`config.mk`:
```
export PLATFORM = ihp-sg13g2
export DESIGN_NAME = emmc_traffic_gen
export DESIGN_NICKNAME = d
export VERILOG_FILES = /design/src/rtl/emmc_tg_pkg.sv /design/src/rtl/emmc_pattern_gen.sv /design/src/rtl/emmc_traffic_gen.sv
export SDC_FILE = /design/constraint.sdc
export NUM_CORES = 1
export LEC_CHECK = 0
export BUFFER_PORTS_ARGS = -buffer_cell sg13g2_buf_2
export CAP_MARGIN = 20
export CORE_ASPECT_RATIO = 1.1
export CORE_MARGIN = 24
export CORE_UTILIZATION = 60
export CTS_BUF_LIST = sg13g2_buf_4 sg13g2_buf_8
export CTS_CLUSTER_SIZE = 8
export DETAILED_ROUTE_END_ITERATION = 6
export PLACE_DENSITY = 0.9
export SETUP_SLACK_MARGIN = 0.1
export SYNTH_ARGS = -nofsm -noshare
export SYNTH_HDL_FRONTEND = slang
export SYNTH_SLANG_ARGS = --single-unit
```
`constraint.sdc`:
```
create_clock -name clk_i -period 3.4 [get_ports clk_i]
set_clock_uncertainty 0.15 [all_clocks]
set_input_delay 0.85 -clock clk_i [delete_from_list [all_inputs] [get_ports clk_i]]
set_output_delay 0.85 -clock clk_i [all_outputs]
set_load 0.005 [all_outputs]
```
`src/rtl/emmc_tg_pkg.sv`:
```
// Shared types and helpers for the eMMC write/read-back traffic generator.
package emmc_tg_pkg;

    // Data pattern selected by mode_i
    typedef enum logic [1:0] {
        MODE_INC  = 2'b00,
        MODE_LFSR = 2'b01,
        MODE_WALK = 2'b10,
        MODE_ALT  = 2'b11
    } mode_e;

    // Run sequencer states; IDLE is encoded as zero so a reset state reads 0
    typedef enum logic [2:0] {
        ST_IDLE   = 3'd0,
        ST_WR_REQ = 3'd1,
        ST_WR_RUN = 3'd2,
        ST_RD_REQ = 3'd3,
        ST_RD_RUN = 3'd4,
        ST_LOOP   = 3'd5,
        ST_FIN    = 3'd6
    } state_e;

    // Galois (right-shifting) maximal-length feedback masks
    function automatic logic [31:0] lfsr_taps(input int w);
        case (w)
            16:      return 32'h0000_B400;
            32:      return 32'h8020_0003;
            default: return 32'h0000_00B8;
        endcase
    endfunction

    // Data beats needed to move one block
    function automatic int beats_per_blk(input int blk_bytes, input int data_w);
        return (blk_bytes * 8) / data_w;
    endfunction

endpackage

```
`src/rtl/emmc_pattern_gen.sv`:
```
// Data pattern generator: load a seed, then step once per advance.
module emmc_pattern_gen
    import emmc_tg_pkg::*;
#(
    parameter int DATA_W = 8
) (
    input  logic              clk_i,
    input  logic              srst_ni,
    input  logic              load_i,
    input  logic [DATA_W-1:0] seed_i,
    input  mode_e             mode_i,
    input  logic              advance_i,
    output logic [DATA_W-1:0] value_o
);

    localparam logic [DATA_W-1:0] TAPS = DATA_W'(lfsr_taps(DATA_W));

    logic [DATA_W-1:0] r_val;
    logic [DATA_W-1:0] w_next;
    logic [DATA_W-1:0] w_load;

    // Next pattern value for the selected mode
    always_comb begin
        w_next = r_val;
        case (mode_i)
            MODE_INC:  w_next = r_val + DATA_W'(1);
            MODE_LFSR: w_next = (r_val >> 1) ^ (r_val[0] ? TAPS : '0);
            MODE_WALK: w_next = {r_val[DATA_W-2:0], r_val[DATA_W-1]};
            default:   w_next = ~r_val;
        endcase
    end

    // An all-zero LFSR would lock up, so a zero seed becomes 1 in that mode
    always_comb begin
        w_load = seed_i;
        if (mode_i == MODE_LFSR && seed_i == '0) begin
            w_load = {{(DATA_W-1){1'b0}}, 1'b1};
        end
    end

    // Pattern register: load has priority over advance
    always_ff @(posedge clk_i) begin
        if (!srst_ni) begin
            r_val <= '0;
        end else if (load_i) begin
            r_val <= w_load;
        end else if (advance_i) begin
            r_val <= w_next;
        end
    end

    assign value_o = r_val;

endmodule

```
`src/rtl/emmc_traffic_gen.sv`:
```
// Write/read-back traffic generator driving the emmc_sm user interface.
//
// Handshake with emmc_sm: while ready_i=1 the core is idle and a single-cycle
// start_o (with we_o and blk_cnt_o stable) launches a transfer. The transfer is
// finished once ready_i has been seen low and then high again. Each dvalid_i
// during a transfer is one beat: dat_o consumed on writes, dat_i valid on reads.
module emmc_traffic_gen
    import emmc_tg_pkg::*;
#(
    parameter int DATA_W    = 8,
    parameter int BLK_BYTES = 512,
    parameter int BLK_CNT_W = 16,
    parameter int ERR_CNT_W = 16,
    parameter int TIMEOUT   = 2**20
) (
    input  logic                 clk_i,
    input  logic                 srst_ni,
    input  logic                 go_i,
    input  logic [1:0]           mode_i,
    input  logic [DATA_W-1:0]    seed_i,
    input  logic [BLK_CNT_W-1:0] blk_cnt_i,
    input  logic [15:0]          loops_i,
    output logic                 we_o,
    output logic                 start_o,
    output logic [BLK_CNT_W-1:0] blk_cnt_o,
    output logic [DATA_W-1:0]    dat_o,
    input  logic [DATA_W-1:0]    dat_i,
    input  logic                 dvalid_i,
    input  logic                 ready_i,
    output logic                 busy_o,
    output logic                 done_o,
    output logic                 pass_o,
    output logic                 timeout_o,
    output logic [ERR_CNT_W-1:0] err_cnt_o,
    output logic [31:0]          first_err_o,
    output state_e               state_o
);

    localparam int             BPB     = beats_per_blk(BLK_BYTES, DATA_W);
    localparam logic [31:0]    TMO_LIM = 32'(TIMEOUT);
    localparam logic [ERR_CNT_W-1:0] ERR_MAX = '1;

    state_e                 r_state;
    logic                   r_go_d;
    mode_e                  r_mode;
    logic [DATA_W-1:0]      r_seed;
    logic [BLK_CNT_W-1:0]   r_blk_cnt;
    logic [15:0]            r_loops;
    logic [15:0]            r_loop_cnt;
    logic [31:0]            r_beat_cnt;
    logic [31:0]            r_tmo_cnt;
    logic [ERR_CNT_W-1:0]   r_err_cnt;
    logic [31:0]            r_first_err;
    logic                   r_seen_low;
    logic                   r_we;
    logic                   r_start;
    logic                   r_busy;
    logic                   r_done;
    logic                   r_pass;
    logic                   r_timeout;

    logic                   w_go_rise;
    logic                   w_in_req;
    logic                   w_in_run;
    logic                   w_tmo_hit;
    logic                   w_run_done;
    logic [31:0]            w_beats_final;
    logic                   w_beat_err;
    logic                   w_data_err;
    logic [1:0]             w_err_add;
    logic [ERR_CNT_W:0]     w_err_sum;
    logic [ERR_CNT_W-1:0]   w_err_next;
    logic [DATA_W-1:0]      w_gen;

    assign w_go_rise     = go_i && !r_go_d;
    assign w_in_req      = (r_state == ST_WR_REQ) || (r_state == ST_RD_REQ);
    assign w_in_run      = (r_state == ST_WR_RUN) || (r_state == ST_RD_RUN);
    assign w_tmo_hit     = (w_in_req || w_in_run) && (r_tmo_cnt == TMO_LIM);
    assign w_run_done    = w_in_run && r_seen_low && ready_i;
    assign w_beats_final = r_beat_cnt + 32'(dvalid_i && w_in_run);
    assign w_beat_err    = w_run_done && (w_beats_final != 32'(r_blk_cnt) * 32'(BPB));
    assign w_data_err    = (r_state == ST_RD_RUN) && dvalid_i && (dat_i != w_gen);

    // One generator serves both directions: reloaded from the seed in every
    // request state, so each write pass and its read-back see identical data
    emmc_pattern_gen #(.DATA_W(DATA_W)) u_pattern_gen (
        .clk_i     (clk_i),
        .srst_ni   (srst_ni),
        .load_i    (w_in_req),
        .seed_i    (r_seed),
        .mode_i    (r_mode),
        .advance_i (w_in_run && dvalid_i),
        .value_o   (w_gen)
    );

    // Saturating error accumulation (data mismatch and beat-count error may coincide)
    always_comb begin
        w_err_add  = {1'b0, w_data_err} + {1'b0, w_beat_err};
        w_err_sum  = {1'b0, r_err_cnt} + {{(ERR_CNT_W-1){1'b0}}, w_err_add};
        w_err_next = w_err_sum[ERR_CNT_W] ? ERR_MAX : w_err_sum[ERR_CNT_W-1:0];
    end

    // Run sequencer with its beat, loop, timeout and error counters
    always_ff @(posedge clk_i) begin
        if (!srst_ni) begin
            r_state     <= ST_IDLE;
            r_go_d      <= 1'b0;
            r_mode      <= MODE_INC;
            r_seed      <= '0;
            r_blk_cnt   <= '0;
            r_loops     <= '0;
            r_loop_cnt  <= '0;
            r_beat_cnt  <= '0;
            r_tmo_cnt   <= '0;
            r_err_cnt   <= '0;
            r_first_err <= '1;
            r_seen_low  <= 1'b0;
            r_we        <= 1'b0;
            r_start     <= 1'b0;
            r_busy      <= 1'b0;
            r_done      <= 1'b0;
            r_pass      <= 1'b0;
            r_timeout   <= 1'b0;
        end else begin
            r_go_d    <= go_i;
            r_start   <= 1'b0;
            r_err_cnt <= w_err_next;
            if (w_data_err && r_first_err == '1) begin
                r_first_err <= r_beat_cnt;
            end
            if (w_in_run && dvalid_i) begin
                r_beat_cnt <= r_beat_cnt + 32'd1;
            end
            if (w_in_req || w_in_run) begin
                r_tmo_cnt <= r_tmo_cnt + 32'd1;
            end
            if (w_in_run && !ready_i) begin
                r_seen_low <= 1'b1;
            end

            case (r_state)
                ST_IDLE, ST_FIN: begin
                    if (w_go_rise) begin
                        r_mode      <= mode_e'(mode_i);
                        r_seed      <= seed_i;
                        r_blk_cnt   <= (blk_cnt_i == '0) ? {{(BLK_CNT_W-1){1'b0}}, 1'b1} : blk_cnt_i;
                        r_loops     <= loops_i;
                        r_loop_cnt  <= '0;
                        r_err_cnt   <= '0;
                        r_first_err <= '1;
                        r_tmo_cnt   <= '0;
                        r_busy      <= 1'b1;
                        r_done      <= 1'b0;
                        r_pass      <= 1'b0;
                        r_timeout   <= 1'b0;
                        r_state     <= ST_WR_REQ;
                    end
                end
                ST_WR_REQ, ST_RD_REQ: begin
                    if (w_tmo_hit) begin
                        r_timeout <= 1'b1;
                        r_done    <= 1'b1;
                        r_busy    <= 1'b0;
                        r_pass    <= 1'b0;
                        r_state   <= ST_FIN;
                    end else if (ready_i) begin
                        r_start    <= 1'b1;
                        r_we       <= (r_state == ST_WR_REQ);
                        r_beat_cnt <= '0;
                        r_seen_low <= 1'b0;
                        r_state    <= (r_state == ST_WR_REQ) ? ST_WR_RUN : ST_RD_RUN;
                    end
                end
                ST_WR_RUN, ST_RD_RUN: begin
                    if (w_tmo_hit) begin
                        r_timeout <= 1'b1;
                        r_done    <= 1'b1;
                        r_busy    <= 1'b0;
                        r_pass    <= 1'b0;
                        r_state   <= ST_FIN;
                    end else if (w_run_done) begin
                        r_tmo_cnt <= '0;
                        r_state   <= (r_state == ST_WR_RUN) ? ST_RD_REQ : ST_LOOP;
                    end
                end
                ST_LOOP: begin
                    r_loop_cnt <= r_loop_cnt + 16'd1;
                    if ((r_loops == '0) ? !go_i : (r_loop_cnt + 16'd1 == r_loops)) begin
                        r_done  <= 1'b1;
                        r_busy  <= 1'b0;
                        r_pass  <= (r_err_cnt == '0) && !r_timeout;
                        r_state <= ST_FIN;
                    end else begin
                        r_tmo_cnt <= '0;
                        r_state   <= ST_WR_REQ;
                    end
                end
                default: r_state <= ST_IDLE;
            endcase
        end
    end

    assign we_o        = r_we;
    assign start_o     = r_start;
    assign blk_cnt_o   = r_blk_cnt;
    assign dat_o       = w_gen;
    assign busy_o      = r_busy;
    assign done_o      = r_done;
    assign pass_o      = r_pass;
    assign timeout_o   = r_timeout;
    assign err_cnt_o   = r_err_cnt;
    assign first_err_o = r_first_err;
    assign state_o     = r_state;

endmodule

```
==> results of run 1 <==
## synth_stat cells, types with 32 or more instances
master	n	area (µm²)
sg13g2_nor3_1	32	290
sg13g2_dfrbpq_1	189	9260
sg13g2_xor2_1	42	610
sg13g2_buf_1	110	798
sg13g2_o21ai_1	92	835
sg13g2_nor2_1	127	922
sg13g2_nand3_1	45	408
sg13g2_xnor2_1	52	755
sg13g2_and2_1	34	308
sg13g2_nand4_1	51	555
sg13g2_nand2_1	180	1310
sg13g2_a21oi_1	104	943
sg13g2_inv_1	45	245
## worst max-delay path: stages
cell            delay [ns]
sg13g2_buf_2          0.06
sg13g2_nor2b_1        0.21
sg13g2_and4_1         0.35
sg13g2_buf_2          0.19
sg13g2_buf_1          0.10
sg13g2_a21oi_1        0.08
sg13g2_o21ai_1        0.13
sg13g2_and3_1         0.16
sg13g2_nand4_1        0.27
sg13g2_nor4_2         0.26
sg13g2_nor3_2         0.13
sg13g2_buf_1          0.15
sg13g2_and4_1         0.12
sg13g2_nor3_1         0.10
## layout make-up
cell class	count	area (µm²)
clock buffer	49	1160
clock inverter	3	16.3
fill	1530	9480
inverter	45	245
multi-input combinational	964	9530
sequential	189	9260
tie	189	1370
timing repair buffer	224	1880
## state kept, by name, indices dropped and copies added, names as in the netlist, 2 cells and up
register	flops
err_cnt_o	16
r_seed	8
first_err_o	32
state_o	3
r_beat_cnt	32
blk_cnt_o	16
u_pattern_gen.value_o	8
r_mode	2
r_tmo_cnt	32
r_loops	16
r_loop_cnt	16
## per-layer routing
layer / track usage, % / vias up
Metal1: - / 5198
Metal2: 27.9 / 4695
Metal3: 14.5 / 497
Metal4: 0.529 / 21
Metal5: 0 / -
## logic make-up (layout without fill, tap and decap cells)
kind of cell / count (synthesis) / after routing
AND/OR/NAND/NOR: 614 / 614
AO/OA/AOI/OAI: 247 / 247
flip-flops: 189 / 189
buffers and inverters: 174 / 321
XOR/XNOR: 94 / 94
multiplexers: 9 / 9
other: 1 / 189
## worst min path at each step
stage / from / to / slack (ns) / cells after the start
after floorplan: done_o$_SDFFE_PN0P_ / done_o$_SDFFE_PN0P_ / 0.13 / 2
after global placement: r_seed[0]$_SDFFE_PN0P_ / r_seed[0]$_SDFFE_PN0P_ / 0.14 / 2
after detailed placement: r_seed[0]$_SDFFE_PN0P_ / r_seed[0]$_SDFFE_PN0P_ / 0.14 / 2
after CTS: r_seed[0]$_SDFFE_PN0P_ / r_seed[0]$_SDFFE_PN0P_ / 0.15 / 2
after global routing: r_seed[0]$_SDFFE_PN0P_ / r_seed[0]$_SDFFE_PN0P_ / 0.18 / 2
final: r_seed[0]$_SDFFE_PN0P_ / r_seed[0]$_SDFFE_PN0P_ / 0.15 / 2
## stage by stage
stage               utilization, %  hold slack [ns]  instances  worst slack (ns)  cell area (µm²)
floorplan                        -            0.128       1516             0.590            21400
global placement              67.7            0.143       1611             0.145            22300
detailed placement            67.7            0.144       1611            0.0278            22300
CTS                           71.2            0.151       1663             0.361            23500
global route                  71.2            0.177       1663             0.178            23500
finish                        71.2            0.150       1663             0.246            23500
## power groups by stage
stage               clock (mW)  sequential, mW  combinational [mW]
finish                    1.67            3.47                1.40
floorplan                    0            3.40               0.993
detailed placement           0            3.50                1.37
global placement             0            3.49                1.32
global route              1.77            3.50                1.56
CTS                       1.68            3.48                1.38
==> results.md, run 1 <==
- Relative to the synthesized area, the layout overhead comes to 16.8%.
- The classification of the worst setup path is input port to register.
- The final critical path time including I/O delays and setup is 3.15 ns.
- The static leakage is 719 nW.
- The synthesized area divided by synthesized cell count is 15.1 µm².
- The wire length reported by the detailed router is 42400 µm.
- STA puts the critical path data arrival time at 3.17 ns.
- The max-slew violation count is 0.
- In this run the critical register-to-register path is launched from r_loop_cnt[2]$_SDFFE_PN0P_.
- In the detailed route, the total length drawn on Metal3 is 16800 µm.
- The actual transition at the worst max-transition pin is 0.486 ns.
- In this run the worst path has a maximum fanout of 8.
- TritonCTS built the clock tree.
- Summed over all nets, the switching power comes to 1.65 mW.
- The portion of total power attributed to the clock network is 25.5%.
- Tracing the worst setup path back leads to its startpoint at dvalid_i.
- The via count of the first global-routing pass is 9791.
- The number of distinct library cells after synthesis is 32.
- No sink is reached through more buffers than the 3 on the longest clock path.
- The starting density of the core is 61.0%.
- The worst-case register-to-register setup slack is 0.51 ns.
- The residual antenna-violating net count after detailed routing is 0.
- The largest net degree at the start of global routing is 17.
- The number of synthesized register bits is 189.
- Dividing the detail-routed wire length by the instance count gives 25.5 µm.
- The parity-gate share of the synthesized area counting xor and xnor cells is 6.79%.
- The routed length on Metal2 is 22500 µm.
- The count of standard-cell rows is 50.
- The count of buffers inserted at the top-level ports is 135.
- The post-synthesis cell area is 0.0201 mm².
- The violation count after the first detailed-routing iteration is 906.
- Among all flip-flop cells after synthesis, the most frequent one is sg13g2_dfrbpq_1.
- The repair_antennas step left the layout with diodes totalling 0.
- The sequential share of the synthesized area is 46.1%.
- The number of max-fanout violations in the final report is 1.
- In this run the critical register-to-register path is captured at r_tmo_cnt[23]$_SDFF_PN0_.
- The core region is 0.0329 mm².
- The worst-case IR drop observed on VDD is 3600 µV.
- The highest metal layer with signal wires is Metal5.
- The residual DRC count is 0.
- The tightest min-delay check is of the register to register type.
- The number of clock buffers inserted by TritonCTS is 49.
- The worst pin sits at a relative slew slack of 80.6%.
- Measured in cells, the most critical reg-to-reg path has a length of 11.
- The checks that failed: fanout limit.
- The final net count is 1717.
- Before antenna repair, the detailed router went through 4 iterations.
- The share of post-route cells with drive strength above 1 is 12.0%.
- Registers are responsible for 53.1% of the overall power.
- In this run the post-CTS setup repair buffer count came out at 0.
- In this run the worst setup path terminates at err_cnt_o[6]$_SDFF_PN0_.
- The hold violation total from the final report is 0.
- After detailed routing, the Metal4 layer carries 3070 µm of wire.
- After layout, the design draws a total of 6.54 mW.
- Setup repair after global routing left no endpoint under its margin.
- The share of the synthesized area in compound gates (AO/OA/AOI/OAI) is 12.2%.
- The number of H-tree levels is 5.
- The flow ran to the end, but the final reports show violations.
- The worst setup path is launched from an input port.
- The total global-route track usage is 10.4%.
- Measured along the y axis, the die boundary spans 240 µm.
- The maximum clock frequency is 0.317 GHz.
- The global-route wire length before repair is 65600 µm.
- For this run, the number of Yosys warnings is 1.
- The clock net in this run drives a total of 189 sinks.
- The number of gates resized after CTS was 0.
- The die width is 222 µm.
- Measured against the total synthesized area, the mux share comes to 0.813%.
- The main combinational cell family by area after synthesis is simple AND/OR/NAND/NOR gates.
- The insertion delay of the later-clocked pin in the worst-skew pair is 0.31 ns.
- The die covers 0.0534 mm².
- The sort of element at the end of the critical path is a register.
- The number of hold buffers added after CTS was 0.
- The synthesized netlist cell count is 1328.
- The wire-length estimate of the detail-placed layout is 33500 µm.
- The final setup violation count is 0.
- The detailed router placed 10400 vias in this run.
- The switching fraction of total power is 25.2%.
- Summing the areas of all and, or, nand and nor instances in the mapped netlist gives 27.7% of the synthesized area.
- The clock-pin slew on the worst setup and hold paths is 0.03 ns.
- After detailed routing, the number of vias per cell comes to 6.26.
- Of the total power, combinational logic draws 21.3%.
- The clock tree root buffer cell is sg13g2_buf_8.
- The top cell types in the final layout, fill and taps aside, are sg13g2_dfrbpq_1 (189), sg13g2_tiehi (189), sg13g2_nand2_1 (180).
- The power density over the cells is 279 mW/mm².
- The data required time at the worst endpoint is 3.42 ns.
- The weighted congestion at the end of routability-driven global placement is 0.529.
- The sum of overflow across all layers after global routing is 0.
- The initial antenna violation count came to 0.
- During I/O placement, the number of pins put on the boundary was 136.
- Across the placement rows, the number of tap cells is 0.
- The count of max-cap constraint violations is 0.
- The final-layout setup total negative slack is 0 ns.
- The internal power summed over all cells is 4.89 mW.
- The share of the cycle needed by the critical path after routing is 92.8%.
Power figures use the tool's default switching activity.
==> run 2: changes to the inputs <==
CORE_MARGIN = 20   (was 24)
TNS_END_PERCENT = 1   (was default)
==> results.md, run 2 (synthesis results as in run 1) <==
- The flow ran to the end, but the final reports show violations.
- The checks that failed: fanout limit.
- The iteration count of the initial detailed-routing pass came to 5 (+1).
- The global-route wire length before repair is 66800 µm (+1.7%).
- The number of tap cells added at floorplan is 0 (unchanged).
- Setup repair after global routing left no endpoint under its margin.
- The post-CTS repair timing setup buffer count is 0 (unchanged).
- The share of post-route cells with drive strength above 1 is 12.0% (+0.022 points).
- The number of H-tree levels is 5 (unchanged).
- The final instance area is 0.0234 mm² (about the same).
- The largest fanout on the critical path is 8 (unchanged).
- The sink count of the clock tree is 189 (unchanged).
- The core area is 0.0329 mm² (unchanged).
- The data required time at the worst endpoint is 3.42 ns (about the same).
- The clock-pin slew on the worst setup and hold paths is 0.03 ns (about the same).
- The post-layout total power is 6.56 mW (+0.21%).
- The share of the cycle needed by the critical path after routing came to 89.8% (-3.0 points).
- The worst setup path is of the input port to register kind.
- The pre-CTS setup slack is 0.0828 ns (+0.0550 ns).
- The reported net switching power was 1.67 mW (+0.98%).
- The top cell family by delay on the critical path is simple AND/OR/NAND/NOR gates.
- The worst relative slew slack was 79.3% (-1.3 points).
- The number of cells traversed by the worst register-to-register path was 12 (+1).
- The count of standard-cell rows is 50 (unchanged).
- The starting density of the core is 61.0% (unchanged).
- The total global-route track usage is 11.4% (+0.96 points).
- The violation count after the first detailed-routing iteration was 1004 (+11%).
- The count of buffers inserted at the top-level ports is 135 (unchanged).
- The power share of the sequential group came to 52.9% (-0.2 points).
- The residual DRC count came to 0 (unchanged).
- The final critical path time including I/O delays and setup is 3.05 ns (-0.102 ns).
- The final net count was 1714 (-0.17%).
- The element type at the critical path start is an input port.
- The number of I/O pins is 136 (unchanged).
- The clock tree root buffer cell is sg13g2_buf_8.
- The post-route worst setup slack is 0.348 ns (+0.102 ns).
- The switching fraction of total power is 25.4% (+0.19 points).
- The actual transition at the worst max-transition pin is 0.518 ns (+0.0322 ns).
- The number of filler instances in the final layout is 1499 (-2.0%).
- The total via count in the routed design is 10500 (+0.86%).
- The biggest cell delay along the critical path came to 0.31 ns (-0.04 ns).
- The proportion of power drawn by combinational gates was 21.4% (about the same).
- The via count of the first global-routing pass is 9966 (+1.8%).
- The post-cts hold buffer count is 0 (unchanged).
- The largest net degree at the start of global routing is 17 (unchanged).
- The portion of total power attributed to the clock network is 25.7% (+0.2 points).
- The critical path data arrival time was 3.08 ns (-0.09 ns).
- The post-placement cell count is 1608 (-0.19%).
- The number of cells on the worst hold path came to 2 (unchanged).
- The wire length reported by the detailed router is 42800 µm (+0.96%).
- The internal power summed over all cells is 4.89 mW (about the same).
- The antenna diode instance count is 0 (unchanged).
- The worst setup path is captured at a register.
- The hold violation total from the final report came to 0 (unchanged).
- The worst IR drop on VDD is 5340 µV (+48%).
- The minimum hold slack was 0.158 ns (+0.00791 ns).
- The insertion delay of the later-clocked pin in the worst-skew pair is 0.31 ns (about the same).
- The HPWL after detailed placement came to 33400 µm (-0.17%).
- The via density per instance is 6.33 (+1.0%).
- TritonCTS built the clock tree.
- The power density over the cells is 280 mW/mm² (+0.30%).
- The count of non-filler cells in the finished layout was 1660 (-0.18%).
- The number of clock buffers inserted by TritonCTS is 49 (unchanged).
- The maximum clock frequency is 0.328 GHz (+3.3%).
- The worst min-delay path class is register to register.
- The number of gates resized after cts is 0 (unchanged).
- The full die area is 0.0497 mm² (-6.8%).
- The top cell types in the final layout, fill and taps aside, are sg13g2_dfrbpq_1 (189), sg13g2_tiehi (189), sg13g2_nand2_1 (180).
- The number of max-fanout violations in the final report is 1 (unchanged).
- The residual antenna-violating net count after detailed routing is 0 (unchanged).
- The instance area at placement is 0.0223 mm² (about the same).
- The utilization after layout is 71.1% (about the same).
- The die width is 214 µm (-3.6%).
- The max-slew violation count is 0 (unchanged).
- The height of the die is 232 µm (-3.3%).
- The static leakage came to 726 nW (+0.89%).
- Traced cell by cell, the critical path runs through buf_2 > nor2b_1 > and4_1 > buf_1 > nand4_1 > xnor2_1 > o21ai_1 > nand4_1 > nor4_2 > nor3_2 > buf_1 > and4_1 > nor3_1.
- The initial antenna violation count is 0 (unchanged).
- The sum of overflow across all layers after global routing came to 0 (unchanged).
- The weighted congestion at the end of routability-driven global placement is 0.533 (+0.70%).
- The post-synthesis to final-layout area growth is 16.7% (about the same).
- The master of the slowest instance on the critical path is sg13g2_and4_1.
- The buffer depth of the longest clock path came to 3 (unchanged).
- The total stage count of the critical path was 13 (-1).
- The final setup violation count is 0 (unchanged).
- The average wire per cell in the routed design is 25.8 µm (+1.1%).
- The total buffers and inverters traversed by the critical path came to 3 (-1).
- The final-layout setup total negative slack is 0 ns (unchanged).
- The count of max-cap constraint violations is 0 (unchanged).
run 2: changes by cell type in the layout (fill, tap and decap cells not counted):
cell | before | now
sg13g2_buf_1 | 86 | 83
run 2: layout make-up:
| class | count | area [µm²] | share of cell area, % |
|---|---|---|---|
| Clock inverter | 3 | 16.3 | 0.0697 |
| Multi-Input combinational cell | 964 | 9530 | 40.7 |
| Timing Repair Buffer | 221 | 1850 | 7.91 |
| Inverter | 45 | 245 | 1.05 |
| Clock buffer | 49 | 1160 | 4.93 |
| Sequential cell | 189 | 9260 | 39.5 |
| Tie cell | 189 | 1370 | 5.85 |
run 2: power by group through the flow:
stage | Clock, mW | Sequential, mW | Combinational (mW)
finish | 1.68 | 3.47 | 1.40
global route | 1.78 | 3.49 | 1.55
CTS | 1.69 | 3.47 | 1.38
detailed placement | 0 | 3.49 | 1.36
global placement | 0 | 3.48 | 1.32
floorplan | 0 | 3.40 | 0.993
run 2: worst reg2reg max path, stage delays in order (launching register included):
cell and delay (ns):
sg13g2_dfrbpq_1 0.29, sg13g2_xor2_1 0.36, sg13g2_and4_1 0.34, sg13g2_buf_1 0.18, sg13g2_nand4_1 0.15, sg13g2_xnor2_1 0.15, sg13g2_o21ai_1 0.13, sg13g2_nand4_1 0.26
sg13g2_nor4_2 0.24, sg13g2_nor3_2 0.16, sg13g2_buf_1 0.18, sg13g2_and4_1 0.13, sg13g2_nor3_1 0.09
run 2: path summary, 6_finish.rpt:
path                                start                      end  slack [ns]
setup / recovery                 dvalid_i  err_cnt_o[5]$_SDFF_PN0_        0.35
hold / removal     r_mode[1]$_SDFFE_PN0P_   r_mode[1]$_SDFFE_PN0P_        0.16
setup reg to reg  state_o[2]$_SDFFE_PN0P_  err_cnt_o[5]$_SDFF_PN0_        0.47
hold reg to reg    r_mode[1]$_SDFFE_PN0P_   r_mode[1]$_SDFFE_PN0P_        0.16
run 2: metal layers:
layer / vias up / wire, µm / global-route usage (%)
Metal1: 5184 / - / -
Metal2: 4767 / 22900 / 30.8
Metal3: 544 / 16700 / 15.5
Metal4: 6 / 3140 / 0.727
Metal5: - / 55 / 0
==> run 3: changes to the inputs <==
--- a/config.mk
+++ b/config.mk
@@ -16,3 +16,2 @@
 export PLACE_DENSITY = 0.9
-export SETUP_SLACK_MARGIN = 0.1
 export SYNTH_ARGS = -nofsm -noshare
==> constraint.sdc (replaced) <==
create_clock -name clk_i -period 3.1 [get_ports clk_i]
set_clock_uncertainty 0.15 [all_clocks]
set_input_delay 0.775 -clock clk_i [delete_from_list [all_inputs] [get_ports clk_i]]
set_output_delay 0.775 -clock clk_i [all_outputs]
set_load 0.02 [all_outputs]
==> results.md, run 3 (synthesis results as in run 1) <==
- TritonCTS built the clock tree.
- The clock-pin slew on the worst setup and hold paths is 0.03 ns (about the same).
- Setup repair after global routing left no endpoint under its margin.
- The total buffers and inverters traversed by the critical path came to 3 (unchanged).
- The count of buffers inserted at the top-level ports is 135 (unchanged).
- The worst IR drop on VDD is 3470 µV (-35%).
- The classification of the worst setup path is input port to register.
- The number of gates resized after cts is 0 (unchanged).
- The full die area is 0.0497 mm² (unchanged).
- The post-CTS repair timing setup buffer count is 0 (unchanged).
- The actual transition at the worst max-transition pin was 0.499 ns (-0.0185 ns).
- The worst-case register-to-register setup slack is 0.38 ns (-0.09 ns).
- The biggest cell delay along the critical path was 0.32 ns (about the same).
- The final net count is 1719 (+0.29%).
- The antenna diode instance count came to 0 (unchanged).
- The sum of overflow across all layers after global routing is 0 (unchanged).
- The hold violation total from the final report is 0 (unchanged).
- The data required time at the worst endpoint is 3.13 ns (-0.29 ns).
- The post-cts hold buffer count was 0 (unchanged).
- The count of max-cap constraint violations was 0 (unchanged).
- The total global-route track usage is 11.1% (-0.21 points).
- In this run the critical register-to-register path is captured at err_cnt_o[5]$_SDFF_PN0_.
- The sequential cell area in the final layout came to 0.00926 mm² (unchanged).
- The master of the slowest instance on the critical path is sg13g2_and4_1.
- The violation count after the first detailed-routing iteration was 865 (-14%).
- The via count of the first global-routing pass is 9830 (-1.4%).
- The final reports fail on fanout limit.
- The number of cells on the worst hold path is 2 (unchanged).
- The number of max-fanout violations in the final report is 1 (unchanged).
- The buffer depth of the longest clock path is 3 (unchanged).
- The global-route wire length before repair is 65600 µm (-1.7%).
- The element type at the critical path start is an input port.
- The power density over the cells is 310 mW/mm² (+11%).
- The number of H-tree levels is 5 (unchanged).
- The startpoint identified for the worst register-to-register timing path is r_beat_cnt[6]$_SDFF_PN0_.
- The height of the die came to 232 µm (unchanged).
- The initial antenna violation count is 0 (unchanged).
- The number of cells traversed by the worst register-to-register path is 11 (-1).
- The wire length reported by the detailed router is 42100 µm (-1.7%).
- The share of the cycle needed by the critical path after routing is 93.9%.
- Walking the worst path, the cells encountered are buf_2 > nor2b_1 > and4_1 > buf_1 > nand4_1 > xnor2_1 > o21ai_1 > nand4_1 > nor4_2 > nor3_2 > buf_1 > and4_1 > nor3_1.
- The largest fanout on the critical path was 8 (unchanged).
- The average wire per cell in the routed design is 25.3 µm (-2.0%).
- The residual antenna-violating net count after detailed routing is 0 (unchanged).
- Derived from the worst setup path, the maximum achievable clock frequency is 0.343 GHz.
- The core area is 0.0329 mm² (unchanged).
- The max-slew violation count is 0 (unchanged).
- The flow ran to the end, but the final reports show violations.
- The utilization after layout is 71.2% (+0.099 points).
- The via density per instance was 6.17 (-2.4%).
- The pre-CTS setup slack is -0.0634 ns (-0.146 ns).
- The largest net degree at the start of global routing is 17 (unchanged).
- The worst relative slew slack is 80.1% (+0.74 points).
- The starting density of the core is 61.0% (unchanged).
- The library cells used most frequently in the layout, excluding fill and tap cells, are sg13g2_dfrbpq_1 (189), sg13g2_tiehi (189), sg13g2_nand2_1 (180).
- The top cell family by delay on the critical path is simple AND/OR/NAND/NOR gates.
- The final setup violation count is 0 (unchanged).
- The die width is 214 µm (unchanged).
- The worst hold path begins at r_mode[1]$_SDFFE_PN0P_.
- The sink count of the clock tree is 189 (unchanged).
- The count of non-filler cells in the finished layout came to 1665 (+0.30%).
- The weighted congestion at the end of routability-driven global placement came to 0.525 (-1.4%).
- The insertion delay of the later-clocked pin in the worst-skew pair is 0.31 ns (about the same).
- The clock tree root buffer cell is sg13g2_buf_8.
- The number of filler instances in the final layout is 1519 (+1.3%).
- The total stage count of the critical path was 13 (unchanged).
- The critical path data arrival time is 2.94 ns (-0.14 ns).
- The post-synthesis to final-layout area growth is 16.8%.
- The count of standard-cell rows is 50 (unchanged).
- The residual DRC count is 0 (unchanged).
- The worst min-delay path class is register to register.
- The share of post-route cells with drive strength above 1 is 11.9% (-0.16 points).
- The number of tap cells added at floorplan is 0 (unchanged).
- The multi-input logic area came to 0.00953 mm² (unchanged).
- The final critical path time including I/O delays and setup is 2.91 ns.
- The minimum hold slack is 0.146 ns (-0.0123 ns).
- The HPWL after detailed placement came to 32700 µm (-2.1%).
- STA classifies the critical path endpoint as a register.
- The static leakage is 718 nW (-1.0%).
- For hold timing, the worst endpoint is r_mode[1]$_SDFFE_PN0P_.
- The total via count in the routed design was 10300 (-2.1%).
- The iteration count of the initial detailed-routing pass is 7 (+2).
- The number of I/O pins is 136 (unchanged).
- The number of clock buffers inserted by TritonCTS was 49 (unchanged).
- The post-route worst setup slack is 0.189 ns (-0.159 ns).
- The post-placement cell count is 1613 (+0.31%).
- The final-layout setup total negative slack is 0 ns (unchanged).
-- run 3: changes by cell type in the layout (fill, tap and decap cells not counted), sizes merged --
| cell | change |
|---|---|
| buf | +5 |
-- run 3: tightest hold or removal path, cell delays in order, from the launching register on --
cell and delay, ns:
sg13g2_dfrbpq_1 0.17, sg13g2_nand2_1 0.03, sg13g2_a21oi_1 0.05
-- run 3: layer usage --
layer	vias up	wire length, µm	GRT usage [%]
Metal5	-	45	0
Metal4	7	3030	0.701
Metal3	467	16500	15.3
Metal2	4615	22500	30.2
Metal1	5192	-	-
-- run 3: cell type report --
| cell class | instances | area share (%) |
|---|---|---|
| Clock buffer | 49 | 4.93 |
| Clock inverter | 3 | 0.0696 |
| Inverter | 45 | 1.04 |
| Multi-Input combinational cell | 964 | 40.6 |
| Sequential cell | 189 | 39.5 |
| Tie cell | 189 | 5.85 |
| Timing Repair Buffer | 226 | 8.04 |
-- run 3: power by group --
group	switching, mW	internal, mW
sequential	0.199	3.61
combinational	1.02	0.603
clock	0.693	1.16
-- run 3: metrics by stage --
step	power (mW)	cell area, µm²
5_1_grt	7.58	23500
3_5_place_dp	5.41	22300
2_1_floorplan	4.91	21400
6_report	7.28	23500
4_1_cts	7.27	23500
3_3_place_gp	5.36	22300
-- run 3: worst max-delay path by stage --
stage	from	slack, ns	end
after floorplan	dvalid_i	0.36	err_cnt_o[9]$_SDFF_PN0_
after detailed placement	dvalid_i	-0.06	err_cnt_o[5]$_SDFF_PN0_
final	dvalid_i	0.19	err_cnt_o[5]$_SDFF_PN0_
after global placement	dvalid_i	0.04	err_cnt_o[5]$_SDFF_PN0_
after global routing	dvalid_i	0.02	err_cnt_o[5]$_SDFF_PN0_
after CTS	dvalid_i	0.22	err_cnt_o[5]$_SDFF_PN0_
